## src/rtl/npu_pkg.sv

```systemverilog
// Shared NPU definitions: tile geometry, the conv result tile type and the pooling FSM states.
package npu_pkg;

    localparam int unsigned CONV_OUT_DIM = 4;
    localparam int unsigned POOL_K       = 2;
    localparam int unsigned POOL_OUT_DIM = 2;
    localparam int unsigned TILE_W       = 16;

    // Row-major [row][col] tile of conv results; elements are interpreted as signed.
    typedef logic [CONV_OUT_DIM-1:0][CONV_OUT_DIM-1:0][TILE_W-1:0] conv_tile_t;

    typedef enum logic [1:0] {
        IDLE,
        CALC,
        EMIT,
        DONE
    } pool_state_e;

endpackage

```

## src/rtl/max4_signed.sv

```systemverilog
// Combinational signed maximum of four operands, built as a two-level comparator tree.
module max4_signed #(
    parameter int unsigned W = 16
) (
    input  logic signed [W-1:0] a,
    input  logic signed [W-1:0] b,
    input  logic signed [W-1:0] c,
    input  logic signed [W-1:0] d,
    output logic signed [W-1:0] y
);

    logic signed [W-1:0] max_ab;
    logic signed [W-1:0] max_cd;

    always_comb begin
        max_ab = (a > b) ? a : b;
        max_cd = (c > d) ? c : d;
        y      = (max_ab > max_cd) ? max_ab : max_cd;
    end

endmodule

```

## src/rtl/conv_pool_requant.sv

```systemverilog
// Captures a 4x4 conv result tile, then emits its four 2x2 max-pooled, ReLU'd and
// shift-round-saturate requantised values one per valid/ready handshake.
module conv_pool_requant
    import npu_pkg::*;
#(
    parameter int unsigned IN_W    = 16,
    parameter int unsigned OUT_W   = 8,
    parameter int unsigned SHIFT_W = 4
) (
    input  logic                                             clk,
    input  logic                                             rst,
    input  logic                                             in_valid,
    output logic                                             in_ready,
    input  logic [CONV_OUT_DIM-1:0][CONV_OUT_DIM-1:0][IN_W-1:0] c_in,
    input  logic [SHIFT_W-1:0]                               shift,
    input  logic                                             relu_en,
    output logic                                             out_valid,
    input  logic                                             out_ready,
    output logic [OUT_W-1:0]                                 out_data,
    output logic [1:0]                                       out_idx,
    output logic                                             out_sat,
    output logic                                             busy,
    output logic                                             done
);

    localparam int unsigned R_W = IN_W + 1;
    localparam logic signed [R_W-1:0] Q_MAX = R_W'((1 << (OUT_W - 1)) - 1);
    // Two's complement: inverting the largest positive value gives the most negative one.
    localparam logic signed [R_W-1:0] Q_MIN = ~Q_MAX;

    pool_state_e state_q, state_d;

    logic [CONV_OUT_DIM-1:0][CONV_OUT_DIM-1:0][IN_W-1:0] tile_q;
    logic [SHIFT_W-1:0] shift_q;
    logic               relu_q;
    logic [1:0]         w_q;

    logic [1:0]            row0, row1, col0, col1;
    logic signed [IN_W-1:0] win_a, win_b, win_c, win_d, win_max, m_relu;
    logic signed [R_W-1:0]  rnd, r_sum, q_full;
    logic [OUT_W-1:0]       q_sat;
    logic                   sat;

    always_ff @(posedge clk or posedge rst) begin
        if (rst) state_q <= IDLE;
        else     state_q <= state_d;
    end

    always_comb begin
        state_d   = state_q;
        in_ready  = 1'b0;
        out_valid = 1'b0;
        busy      = 1'b1;
        done      = 1'b0;
        unique case (state_q)
            IDLE: begin
                in_ready = ~rst;
                busy     = 1'b0;
                if (in_valid) state_d = CALC;
            end
            CALC: state_d = EMIT;
            EMIT: begin
                out_valid = 1'b1;
                if (out_ready) state_d = (w_q == 2'd3) ? DONE : CALC;
            end
            DONE: begin
                done    = 1'b1;
                state_d = IDLE;
            end
            default: state_d = IDLE;
        endcase
    end

    // Window w covers rows {w[1],x} and cols {w[0],x}, giving row-major pooled order.
    always_comb begin
        row0  = {w_q[1], 1'b0};
        row1  = {w_q[1], 1'b1};
        col0  = {w_q[0], 1'b0};
        col1  = {w_q[0], 1'b1};
        win_a = $signed(tile_q[row0][col0]);
        win_b = $signed(tile_q[row0][col1]);
        win_c = $signed(tile_q[row1][col0]);
        win_d = $signed(tile_q[row1][col1]);
    end

    max4_signed #(.W(IN_W)) u_max4 (
        .a(win_a),
        .b(win_b),
        .c(win_c),
        .d(win_d),
        .y(win_max)
    );

    always_comb begin
        m_relu = (relu_q && win_max[IN_W-1]) ? '0 : win_max;
        rnd    = (shift_q != '0) ? (R_W'(1) << (shift_q - SHIFT_W'(1))) : '0;
        r_sum  = {m_relu[IN_W-1], m_relu} + rnd;
        q_full = r_sum >>> shift_q;
        sat    = 1'b0;
        q_sat  = q_full[OUT_W-1:0];
        if (q_full > Q_MAX) begin
            q_sat = Q_MAX[OUT_W-1:0];
            sat   = 1'b1;
        end else if (q_full < Q_MIN) begin
            q_sat = Q_MIN[OUT_W-1:0];
            sat   = 1'b1;
        end
    end

    always_ff @(posedge clk or posedge rst) begin
        if (rst) begin
            tile_q   <= '0;
            shift_q  <= '0;
            relu_q   <= 1'b0;
            w_q      <= '0;
            out_data <= '0;
            out_idx  <= '0;
            out_sat  <= 1'b0;
        end else begin
            if (state_q == IDLE && in_valid) begin
                tile_q  <= c_in;
                shift_q <= shift;
                relu_q  <= relu_en;
                w_q     <= '0;
            end
            if (state_q == CALC) begin
                out_data <= q_sat;
                out_idx  <= w_q;
                out_sat  <= sat;
            end
            if (state_q == EMIT && out_ready && w_q != 2'd3) w_q <= w_q + 2'd1;
        end
    end

endmodule

```

## config.mk

```make
export PLATFORM = ihp-sg13g2
export DESIGN_NAME = conv_pool_requant
export DESIGN_NICKNAME = d
export VERILOG_FILES = /design/src/rtl/npu_pkg.sv /design/src/rtl/max4_signed.sv /design/src/rtl/conv_pool_requant.sv
export SDC_FILE = /design/constraint.sdc
export NUM_CORES = 1
export LEC_CHECK = 0
export ABC_AREA = 0
export BUFFER_PORTS_ARGS = -buffer_cell sg13g2_buf_4
export CELL_PAD_IN_SITES_DETAIL_PLACEMENT = 1
export CELL_PAD_IN_SITES_GLOBAL_PLACEMENT = 1
export CORE_AREA = 35 35 291 294
export DETAILED_ROUTE_END_ITERATION = 10
export DIE_AREA = 0 0 326 329
export PLACE_DENSITY_LB_ADDON = 0.3
export SKIP_LAST_GASP = 1
export SLEW_MARGIN = 20
export SYNTH_ARGS = -nofsm -noshare
export SYNTH_HDL_FRONTEND = slang
export SYNTH_SLANG_ARGS = --single-unit
```

## constraint.sdc

```tcl
create_clock -name clk -period 10.6 [get_ports clk]
set_input_delay 0.53 -clock clk [delete_from_list [all_inputs] [get_ports clk]]
set_output_delay 0.53 -clock clk [all_outputs]
set_load 0.05 [all_outputs]
```

# == Word level (Yosys, flattened, before mapping) ==
# Cells that the tools add are included.
# totals
out_inout_bits,15
reg_bits,276
inputBits,265
word_cells,84
# classes
n_bitwise,1
eq_ne,7
reduce_logical,8
mux,31
n_shift,2
order_cmp,9
addsub,3
# op_table
op,n
$mux 64,4
$mux 16,12
$gt 16x16->1,3
$add 17x17->17,1
$gt 17x8->1 const B,1
$lt 17x8->1 const B,1
$mux 17,1
$shl 1x4->17 const A,1
$sshr 17x4->17,1
$mux 8,2
$lt 2x3->1 const B,4
$mux 2,5
$pmux 2 s4,1
$eq 2x2->1 const B,3
$mux 1,6
$ne 2x2->1 const B,3
$logic_and 1x1->1,4
$reduce_bool 4->1,1
$sub 4x1->4 const B,1
$add 2x1->2 const B,1
$eq 2x1->1 const B,1
$logic_not 2->1,1
$reduce_and 2->1,1
$reduce_bool 2->1,1
$not 1->1,1

# == Depth between registers and ports, before layout ==
# Gate-level depths: netlist of the first run.
# logic_depth
word_depth,15
ltp_mapped,41
mapped_depth_nobuf,24

# == Hierarchy ==
# From an unflattened synthesis of the first run, not the netlist that was laid out.
# hier_totals
cells_unflattened,1413
area_unflattened_um2,29454.0
# modules_own_cells
module,n_inst,area_each_um2,cells_each
conv_pool_requant,1,26204.6,1120
max4_signed,1,3249.4,293

# == Least setup slack after synthesis of the first run ==
# OpenSTA, ideal clock, no wires.
# synth_path
path_type,reg2reg
start,reg w_q[1]
end,reg out_data[0]
setup_slack_ps,6167
required_ps,10464
stages_incl_launch_ff,37
t_arrival_ps,4296
path_buffers,13
path_cell_list,dfrbpq_1 -> buf_16 -> buf_8 -> mux4_1 -> xnor2_1 -> nand4_1 -> nor4_2 -> a21oi_1 -> buf_4 -> buf_4 -> and2_1 -> a221oi_1 -> buf_2 -> xnor2_1 -> or4_1 -> nor3_1 -> a21oi_1 -> buf_4 -> nand2_1 -> buf_2 -> mux2_1 -> buf_2 -> a21o_1 -> buf_4 -> o21ai_1 -> buf_4 -> a221oi_1 -> buf_2 -> nand3b_1 -> buf_8 -> o21ai_1 -> o21ai_1 -> or4_1 -> nor4_2 -> a21o_1 -> buf_2 -> a221oi_1
# synth_via
elab_chain_cells,15
word_cells_on_any_way,26
classes_between,1 x add/sub; 5 x order compare; 1 x shift; 18 x mux; 1 x reduce/logical
# synth_rtl
element,line_no,rtl
start: declaration,conv_pool_requant.sv:36,logic [1:0] w_q;
start signal: assignment,conv_pool_requant.sv:131,if (state_q == EMIT && out_ready && w_q != 2'd3) w_q <= w_q + 2'd1;
$mux 64 (on tied branches) (2 in a row),"conv_pool_requant.sv:81, conv_pool_requant.sv:83",
$mux 16 (on tied branches) (2 in a row),n/a,
$gt 16x16->1 (on tied branches),"max4_signed.sv:16, max4_signed.sv:17",
$mux 16 (on tied branches),"max4_signed.sv:16, max4_signed.sv:17",
$gt 16x16->1,max4_signed.sv:18,y = (max_ab > max_cd) ? max_ab : max_cd;
$mux 16 (*),max4_signed.sv:18,
$logic_and 1x1->1,conv_pool_requant.sv:95,m_relu = (relu_q && win_max[IN_W-1]) ? '0 : win_max;
$mux 16 (*),conv_pool_requant.sv:95,
$add 17x17->17 (*),conv_pool_requant.sv:97,"r_sum = {m_relu[IN_W-1], m_relu} + rnd;"
$sshr 17x4->17 (*),conv_pool_requant.sv:98,q_full = r_sum >>> shift_q;
$lt 17x8->1,conv_pool_requant.sv:104,end else if (q_full < Q_MIN) begin
$mux 8,conv_pool_requant.sv:104,
$mux 8 (*),conv_pool_requant.sv:101,if (q_full > Q_MAX) begin
end signal: assignment,conv_pool_requant.sv:127,out_data <= q_sat;
end: declaration,conv_pool_requant.sv:19,"output logic [OUT_W-1:0] out_data,"
# Every way passes the cells marked *; elsewhere a longest branch is shown, timed or not. The select of a mux whose other input is x is not followed.
# A chain may end at the register's enable or synchronous reset.

# == Worst setup path after layout of the first run ==
# layout_path
start,reg w_q[1]
end,reg out_data[1]
# The elaborated chain is that of the path after synthesis.

==> metrics.txt, run 1 <==
final setup fails 0; All-Layer GR Usage 10.6%; Final nets 2303; Min-Delay Path Class reg2reg; total CTS buffers 44; DRT antenna net count 0; layout cell share with drive strength beyond 1 17.0%; CP Launch Type flop; skew final 15.3 ps; fin. max-slew vios 0; CP Max Fanout 8; DR WL Metal4 3.31 mm; Cell variety after synth 37; CORE AREA 64800 um^2; GR Overflow Total 0; setup bufs post-CTS 0; CTS tree built; starting density of the core 50.0%; CTS Hold Bufs 0; endpoints failing hold 0; fin crit share 70.8%; Worst Setup End Kind flop; clk sinks 276; fin crit period 7500 ps; Clock Latency Late Sink 320 ps; CTS Root Buffer Type buf_8; number of global-route vias before repair 15.9k; Inserted Diodes 0; First DRT Iteration DRCs 960; final wirelength 89.0 mm; Routed Metal3 length 38.5 mm; post-CTS sizing 0; critical path's slowest cell nand4_1; highest cell delay on the worst timing path 450 ps; max-fanout violation count 0; synthesized instance count 1744; Setup Total Neg Slack 0 ps; area delta synth->final 15.8%; register area share after synthesis 41.7%; Metal2 WL 47.2 mm; initial antenna violation count 0; Mapped Area 32400 um^2; Net Count, Synth 2009; DR vias/cell 7.37; tap cell count 0; port buffer count 279; clk buf depth 3; status completed; ys flop type dfrbpq_1; RSZ-0062 raised after global routing no; Avg Inst Size Synth 18.6 um^2; first-pass GRT wire length 130 mm; row cnt 67; Remaining DRCs 0; I/O pins 280; Ys Warns 1; total die area 107000 um^2; Worst-path clk slew 30 ps; relative slew slack 76.0%; total of max-cap violations 0; Setup CP Type reg2reg; arrival time worst endpoint 7690 ps; Worst Path Buf+Inv 7; Req. time, crit path 10780 ps; Placer Congestion 0.566; critical path's top delay family compound AO/OA/AOI/OAI gates; drt pass-1 iters 4; #FFs+latches synth 276; H-tree lvl count 3; total number of vias 15.0k; Die Ht 329 um; largest net degree at the start of global routing 9; die width 326 um; CP dominant cell by count buf_1; Worst Max-Slew Pin Slew 603 ps; fmax 133 MHz; HPWL Detailed 71.7 mm; Routed wire per std cell 43.6 um
[layout by cell type, fill, tap and decap left out, drive strengths merged, types with 52 or more instances in the layout]
master	Yosys	final
nor2	90	90
nand2	100	100
a221oi	72	72
mux2	282	282
a21oi	69	69
buf	214	511
nand4	52	52
o21ai	84	84
dfrbpq	276	276
mux4	66	66
nand3	52	52
[sequential cells by signal, indices dropped and copies added, names as in the netlist]
register / flops
out_data: 8
out_idx: 2
out_sat: 1
relu_q: 1
shift_q: 4
state_q: 2
tile_q: 256
w_q: 2
[worst paths after layout]
kind                                               from                 endpoint  slack [ps]  cells after the start
worst max register to register       w_q[1]$_DFFE_PP0P_  out_data[1]$_DFFE_PP0P_        3100                     30
min in group asynchronous                           rst      out_sat$_DFFE_PP0P_         610                      2
worst min-delay path            out_data[7]$_DFFE_PP0P_  out_data[7]$_DFFE_PP0P_         290                      2
worst max-delay path                 w_q[1]$_DFFE_PP0P_  out_data[1]$_DFFE_PP0P_        3100                     30
worst min register to register  out_data[7]$_DFFE_PP0P_  out_data[7]$_DFFE_PP0P_         290                      2
max in group asynchronous                           rst   tile_q[47]$_DFFE_PP0P_        8420                      8
[synthesized netlist by cell type, types with 6 or more instances]
| library cell | n | area share [%] |
|---|---|---|
| and3_1 | 18 | 0.71 |
| nor3_1 | 46 | 1.3 |
| mux2_1 | 282 | 16 |
| and4_1 | 13 | 0.58 |
| buf_4 | 34 | 1.5 |
| nor2_1 | 89 | 2.0 |
| buf_8 | 13 | 0.95 |
| o21ai_1 | 84 | 2.4 |
| a21oi_1 | 62 | 1.7 |
| nand3_1 | 52 | 1.5 |
| buf_2 | 52 | 1.5 |
| nand2b_1 | 50 | 1.4 |
| or4_1 | 10 | 0.45 |
| or2_1 | 13 | 0.36 |
| mux4_1 | 66 | 7.8 |
| xnor2_1 | 31 | 1.4 |
| xor2_1 | 6 | 0.27 |
| buf_1 | 110 | 2.5 |
| a21o_1 | 30 | 1.2 |
| inv_1 | 42 | 0.71 |
| dfrbpq_1 | 276 | 42 |
| a21oi_2 | 7 | 0.31 |
| and2_1 | 41 | 1.1 |
| nand4_1 | 52 | 1.7 |
| nor4_1 | 21 | 0.71 |
| nand3b_1 | 7 | 0.27 |
| a221oi_1 | 72 | 3.2 |
| nor2b_1 | 20 | 0.56 |
| nand2_1 | 98 | 2.2 |
| or3_1 | 8 | 0.31 |
| a22oi_1 | 22 | 0.74 |
[per-layer routing]
layer	part of all wire [%]	vias to the layer above	track usage, %
Metal1	-	7224	-
Metal3	43	477	16.3
Metal2	53	7338	26.8
Metal5	0.042	-	0
Metal4	3.7	9	0.232
[worst register-to-register path, delay by kind of cell, from the launching register on]
family / cells / stage delay [ps]
flops: 1 / 270
buf+inv: 7 / 1910
simple gates: 10 / 2040
compound gates: 10 / 2500
mux: 1 / 400
xor+xnor: 2 / 270
[stage by stage]
step	setup slack (ps)	hold WS (ps)	cell area (um^2)	instances	utilization [%]
5_1_grt	2660	310	37500	2042	57.9
2_1_floorplan	5200	299	32400	1744	-
3_5_place_dp	3300	283	35500	1992	54.8
3_3_place_gp	3560	294	35500	1992	54.8
4_1_cts	3290	291	37500	2042	57.9
6_report	3100	287	37500	2042	57.9
[kinds of logic after synthesis]
| logic type | synth area share [%] |
|---|---|
| AND/OR/NAND/NOR | 15.8 |
| multiplexers | 23.5 |
| AO/OA/AOI/OAI | 9.53 |
| flip-flops | 41.7 |
| buffers and inverters | 7.79 |
| XOR/XNOR | 1.66 |
[final cells by class]
cell class	instances	area, um^2
Multi-Input combinational cell	1212	16400
Fill cell	3946	27300
Timing Repair Buffer	462	5380
Inverter	42	229
Clock inverter	1	10.9
Sequential cell	276	13500
Clock buffer	49	2030
Power of run 1 is not shown: default switching activity piles up to over one toggle a cycle in this logic, so the estimate is an artifact.
==> run 2, diff against run 1 <==
--- a/config.mk
+++ b/config.mk
@@ -9,9 +9,9 @@
 export BUFFER_PORTS_ARGS = -buffer_cell sg13g2_buf_4
 export CELL_PAD_IN_SITES_DETAIL_PLACEMENT = 1
 export CELL_PAD_IN_SITES_GLOBAL_PLACEMENT = 1
-export CORE_AREA = 35 35 291 294
+export CORE_AREA = 35 35 311 314
 export DETAILED_ROUTE_END_ITERATION = 10
-export DIE_AREA = 0 0 326 329
+export DIE_AREA = 0 0 346 349
 export PLACE_DENSITY_LB_ADDON = 0.3
 export SKIP_LAST_GASP = 1
 export SLEW_MARGIN = 20
==> constraint.sdc (replaced) <==
create_clock -name clk -period 6.2 [get_ports clk]
set_input_delay 0.31 -clock clk [delete_from_list [all_inputs] [get_ports clk]]
set_output_delay 0.31 -clock clk [all_outputs]
set_load 0.05 [all_outputs]
==> metrics.txt, run 2 (synthesis results as in run 1) <==
status completed; reg2reg path depth 34 (+13%); I/O pins 280 (unchanged); max reg flops 256 (unchanged); Hold Path Depth 2 (unchanged); endpoints failing hold 0 (unchanged); CTS Hold Bufs 0 (unchanged); clk buf depth 3 (unchanged); number of global-route vias before repair 15.9k (-0.12%); Inserted Diodes 0 (unchanged); total number of vias 15.0k (-0.57%); All-Layer GR Usage 9.15% (-1.4 points); first-pass GRT wire length 128 mm (-1.9%); port buffer count 279 (unchanged); DRT antenna net count 0 (unchanged); Min-Delay Path Class in2reg; layout cell share with drive strength beyond 1 18.2% (+1.2 points); final setup fails 0 (unchanged); HPWL Detailed 72.5 mm (+1.1%); fmax 171 MHz (+28%); Req. time, crit path 6410 ps (-4370 ps); Worst Setup End Kind flop; row cnt 73 (+9.0%); layout filler cell count 4825 (+22%); CTS tree built; Multi-input gate area 16400 um^2 (+0.16%); most common cell after layout, fill and taps aside buf_4; total CTS buffers 44 (unchanged); CP Launch Type flop; Die Ht 349 um (+6.1%); H-tree lvl count 3 (unchanged); max-fanout violation count 0 (unchanged); DR vias/cell 7.11 (-3.5%); starting density of the core 42.6% (-7.4 points); fin crit share 94.5% (+24 points); CTS Root Buffer Type buf_8; skew final 10.5 ps (-4.76 ps); area delta synth->final 17.8%; fin crit period 5860 ps (-1650 ps); relative slew slack 79.5% (+3.5 points); drt pass-1 iters 5 (+1); critical path's slowest cell mux4_1; tap cell count 0 (unchanged); CP Max Fanout 8 (unchanged); total of max-cap violations 0 (unchanged); final wirelength 87.6 mm (-1.6%); Setup CP Type reg2reg; largest registers tile_q x256, out_data x8, shift_q x4; die width 346 um (+6.1%); Worst Max-Slew Pin Slew 514 ps (-88.6 ps); clk sinks 276 (unchanged); First DRT Iteration DRCs 765 (-20%); Clock Latency Late Sink 320 ps (about the same); total die area 121000 um^2 (+13%); Register Area 13500 um^2 (unchanged); initial antenna violation count 0 (unchanged); GR Overflow Total 0 (unchanged); CORE AREA 76000 um^2 (+17%); most flop-heavy register tile_q; arrival time worst endpoint 6070 ps (-1620 ps); most frequent cells in the layout buf_4 (288), mux2_1 (282), dfrbpq_1 (276), buf_1 (215), nand2_1 (96); Placer Congestion 0.566 (about the same); highest cell delay on the worst timing path 330 ps (-120 ps); Final nets 2365 (+2.7%); Routed wire per std cell 41.6 um (-4.5%); Final Util 50.2% (-7.7 points); fin. max-slew vios 0 (unchanged); Remaining DRCs 0 (unchanged); Worst-path clk slew 30 ps (about the same); largest net degree at the start of global routing 9 (unchanged)
run 2: changes by cell type in the layout (fill, tap and decap cells not counted), sizes merged:
| cell | previous run | this run |
|---|---|---|
| buf | 511 | 573 |
run 2: worst paths after layout:
kind                                    startpoint                 endpoint  slack, ps
min in group asynchronous                      rst  tile_q[243]$_DFFE_PP0P_        440
min reg2reg                out_data[7]$_DFFE_PP0P_  out_data[7]$_DFFE_PP0P_        300
min                                      c_in[157]  tile_q[157]$_DFFE_PP0P_        180
max                             w_q[1]$_DFFE_PP0P_  out_data[2]$_DFFE_PP0P_        340
max reg2reg                     w_q[1]$_DFFE_PP0P_  out_data[2]$_DFFE_PP0P_        340
max in group asynchronous                      rst   tile_q[59]$_DFFE_PP0P_       4400
run 2: through the flow:
| stage | setup slack, ps | instances | TNS [ps] | hold WS, ps | area, um^2 |
|---|---|---|---|---|---|
| global route | -50.5 | 2104 | -226 | 69.1 | 38200 |
| finish | 343 | 2104 | 0 | 175 | 38200 |
| floorplan | 1020 | 1744 | 0 | 299 | 32400 |
| global placement | 254 | 2010 | 0 | 297 | 35700 |
| CTS | 111 | 2060 | 0 | 133 | 37800 |
| detailed placement | 106 | 2010 | 0 | 299 | 35700 |
run 2: area by class of cell:
| cell class | instances | area share [%] |
|---|---|---|
| Inverter | 42 | 0.599 |
| Sequential cell | 276 | 35.4 |
| Timing Repair Buffer | 524 | 15.7 |
| Clock inverter | 1 | 0.0285 |
| Clock buffer | 49 | 5.31 |
| Multi-Input combinational cell | 1212 | 42.9 |
run 2: worst max-delay path: cells and delay by family (launching register included):
family	cells	cell delay, ps
compound gates	10	1860
buf+inv	11	1540
simple gates	10	1350
mux	2	570
flops	1	300
xor+xnor	1	110
run 2: routing by layer:
layer	vias to the layer above	wire length (um)	global-route usage [%]
Metal5	-	0	0
Metal3	323	38700	14.6
Metal1	7369	-	-
Metal2	7270	46400	22.5
Metal4	0	2440	0.242
run 2: timing repair:
item,4_1_cts,5_1_grt
setup endpoints to repair,0,8
setup buffers,0,44
endpoints found under the hold margin,0,0
gates resized for setup,0,6
Power of run 2 is left out for the same reason.
==> run 3, diff against run 2 <==
--- a/config.mk
+++ b/config.mk
@@ -5,13 +5,13 @@
 export SDC_FILE = /design/constraint.sdc
 export NUM_CORES = 1
 export LEC_CHECK = 0
-export ABC_AREA = 0
+export ABC_AREA = 1
 export BUFFER_PORTS_ARGS = -buffer_cell sg13g2_buf_4
 export CELL_PAD_IN_SITES_DETAIL_PLACEMENT = 1
 export CELL_PAD_IN_SITES_GLOBAL_PLACEMENT = 1
-export CORE_AREA = 35 35 311 314
+export CORE_AREA = 35 35 299 302
 export DETAILED_ROUTE_END_ITERATION = 10
-export DIE_AREA = 0 0 346 349
+export DIE_AREA = 0 0 334 337
 export PLACE_DENSITY_LB_ADDON = 0.3
 export SKIP_LAST_GASP = 1
 export SLEW_MARGIN = 20
==> metrics.txt, run 3 <==
status completed; most common cell after layout, fill and taps aside buf_4; top cells by area, synth dfrbpq_1 (47%), mux2_1 (13%), nor2_1 (5.2%), nand2_1 (5.0%), a21oi_1 (3.9%); die width 334 um (-3.5%); reg2reg setup slack 610 ps (+270 ps); CP Max Fanout 8 (unchanged); critical path's top delay family simple AND/OR/NAND/NOR gates; #FFs+latches synth 276 (unchanged); DP Area 32500 um^2 (-9.1%); reg2reg path depth 63 (+85%); I/O pins 280 (unchanged); count leader, synth dfrbpq_1; number of global-route vias before repair 14.4k (-9.4%); ys flop type dfrbpq_1; row cnt 69 (-5.5%); Cell variety after synth 38 (+2.7%); Die Ht 337 um (-3.4%); fin. max-slew vios 0 (unchanged); tap cell count 0 (unchanged); Avg Inst Size Synth 16.7 um^2 (-10%); CP Launch Type flop; CTS Root Buffer Type buf_8; largest registers tile_q x256, out_data x8, shift_q x4; relative slew slack 83.2% (+3.7 points); Metal2 WL 40.3 mm (-13%); Commonest cells post-synth dfrbpq_1 (276), nor2_1 (207), mux2_1 (205), nand2_1 (198), a21oi_1 (126); total number of vias 13.2k (-12%); Placer Congestion 0.544 (-3.9%); Worst Setup End Kind flop; Worst Setup EP out_data[5]$_DFFE_PP0P_; First DRT Iteration DRCs 574 (-25%); Min-Delay Path Class in2reg; final wirelength 75.6 mm (-14%); skew final 9.45 ps (-1.05 ps); max-fanout violation count 0 (unchanged); CP dominant cell by count nand2_2; H-tree lvl count 3 (unchanged); area share of the largest cell type after synthesis 46.6% (+4.9 points); drt pass-1 iters 4 (-1); fin crit share 90.1% (-4.3 points); final cell count without fillers 2154 (+2.4%); port buffer count 279 (unchanged); highest cell delay on the worst timing path 250 ps (-80 ps); clk buf depth 3 (unchanged); layout cell share with drive strength beyond 1 22.9% (+4.7 points); GR Overflow Total 0 (unchanged); clk sinks 276 (unchanged); endpoints failing hold 0 (unchanged); Synth area leader dfrbpq_1; Remaining DRCs 0 (unchanged); Clock Latency Late Sink 330 ps (about the same); placed insts 2084 (+3.7%); hold slack 161 ps (-13.7 ps); fin crit period 5590 ps (-268 ps); critical path's slowest cell dfrbpq_2; total CTS buffers 44 (unchanged); Setup Total Neg Slack 0 ps (unchanged); CP Launch Point w_q[0]$_DFFE_PP0P_; Final nets 2415 (+2.1%); first-pass GRT wire length 111 mm (-13%); area delta synth->final 19.8%; final instance area 34800 um^2 (-9.0%); synthesized instance count 1738 (-0.34%); Setup CP Type reg2reg; Worst-path clk slew 30 ps (about the same); Inserted Diodes 0 (unchanged); final setup fails 0 (unchanged); Worst Max-Slew Pin Slew 422 ps (-92.5 ps); DRT antenna net count 0 (unchanged); CTS tree built; largest net degree at the start of global routing 9 (unchanged); RSZ-0062 raised after global routing no; starting density of the core 42.2% (-0.42 points); total die area 113000 um^2 (-6.8%); HPWL Detailed 62.9 mm (-13%); most frequent cells in the layout buf_4 (282), dfrbpq_1 (274), nor2_1 (207), mux2_1 (205), nand2_1 (198); arrival time worst endpoint 5790 ps (-280 ps); initial antenna violation count 0 (unchanged); register area share after synthesis 46.6% (+4.9 points); DR WL Metal4 1.55 mm (-36%); Routed wire per std cell 35.1 um (-16%); fmax 179 MHz (+4.8%); Net Count, Synth 2003 (-0.30%); R2R Path End out_data[5]$_DFFE_PP0P_; max reg flops 256 (unchanged); CORE AREA 68700 um^2 (-9.6%); Critical R2R Launch w_q[0]$_DFFE_PP0P_; Worst Path Buf+Inv 5 (-6); Req. time, crit path 6410 ps (about the same); Mapped Area 29000 um^2 (-10%); total of max-cap violations 0 (unchanged); DR vias/cell 6.13 (-14%); All-Layer GR Usage 8.61% (-0.54 points); Crit. path cell count 63 (+85%); Ys Warns 1 (unchanged); most flop-heavy register tile_q; Routed Metal3 length 33.8 mm (-13%)
[run 3: cell types whose count changed after synthesis, moves of 27 or more]
cell      before  now
nand4_1       52   10
and2_1        41    7
buf_1        110   49
nand2_2        2   79
nor3_1        46   14
a22oi_1       22   49
a221oi_1      72   16
mux2_1       282  205
mux4_1        66    0
a21oi_1       62  126
nor2_1        89  207
nand2_1       98  198
buf_2         52    5
inv_1         42  125
[run 3: how the worst min path moves through the flow]
| stage | start | endpoint | slack [ps] | depth (start not counted) |
|---|---|---|---|---|
| finish | c_in[154] | tile_q[154]$_DFFE_PP0P_ | 160 | 3 |
| global route | c_in[188] | tile_q[188]$_DFFE_PP0P_ | 120 | 2 |
| floorplan | tile_q[144]$_DFFE_PP0P_ | tile_q[144]$_DFFE_PP0P_ | 270 | 2 |
| detailed placement | tile_q[219]$_DFFE_PP0P_ | tile_q[219]$_DFFE_PP0P_ | 280 | 2 |
| CTS | c_in[51] | tile_q[51]$_DFFE_PP0P_ | 120 | 3 |
| global placement | tile_q[214]$_DFFE_PP0P_ | tile_q[214]$_DFFE_PP0P_ | 280 | 2 |
[run 3: area by class of cell]
cell class	instances	area (um^2)
inverters	134	798
repair buffers	470	5550
clock buffers	49	2030
clock inverters	1	10.9
flip-flops and latches	276	13500
fillers	4563	34000
multi-input cells	1224	12900
[run 3: what timing repair did]
action | in CTS | in global routing
endpoints found under the hold margin | 0 | 0
setup buffers | 0 | 20
hold buffers | 0 | 0
setup endpoints to repair | 0 | 8
resized for setup | 0 | 18
[run 3: cells by family after synthesis]
group / Yosys count / synth area share (%)
XOR/XNOR: 12 / 0.600
multiplexers: 205 / 12.8
flip-flops: 276 / 46.6
buffers and inverters: 238 / 9.17
AO/OA/AOI/OAI: 307 / 10.4
AND/OR/NAND/NOR: 700 / 20.4
[run 3: worst reg2reg max path, delay by kind of cell (launching register included)]
kind | cells | stage delay [ps]
simple gates | 54 | 3860
buf+inv | 5 | 780
compound gates | 3 | 400
flops | 1 | 250
xor+xnor | 1 | 150
[run 3: through the flow]
step / utilization [%] / setup slack, ps
floorplan: - / 1020
global placement: 47.3 / 289
detailed placement: 47.3 / 147
CTS: 50.2 / 108
global route: 50.6 / 31.1
finish: 50.6 / 611
[run 3: layer usage]
| metal | share of wire, % | GRT usage (%) | vias to the layer above |
|---|---|---|---|
| Metal5 | 0 | 0 | - |
| Metal1 | - | - | 6849 |
| Metal4 | 2.1 | 0.258 | 0 |
| Metal2 | 53 | 21.0 | 6203 |
| Metal3 | 45 | 13.9 | 156 |
Power of run 3 is left out for the same reason.
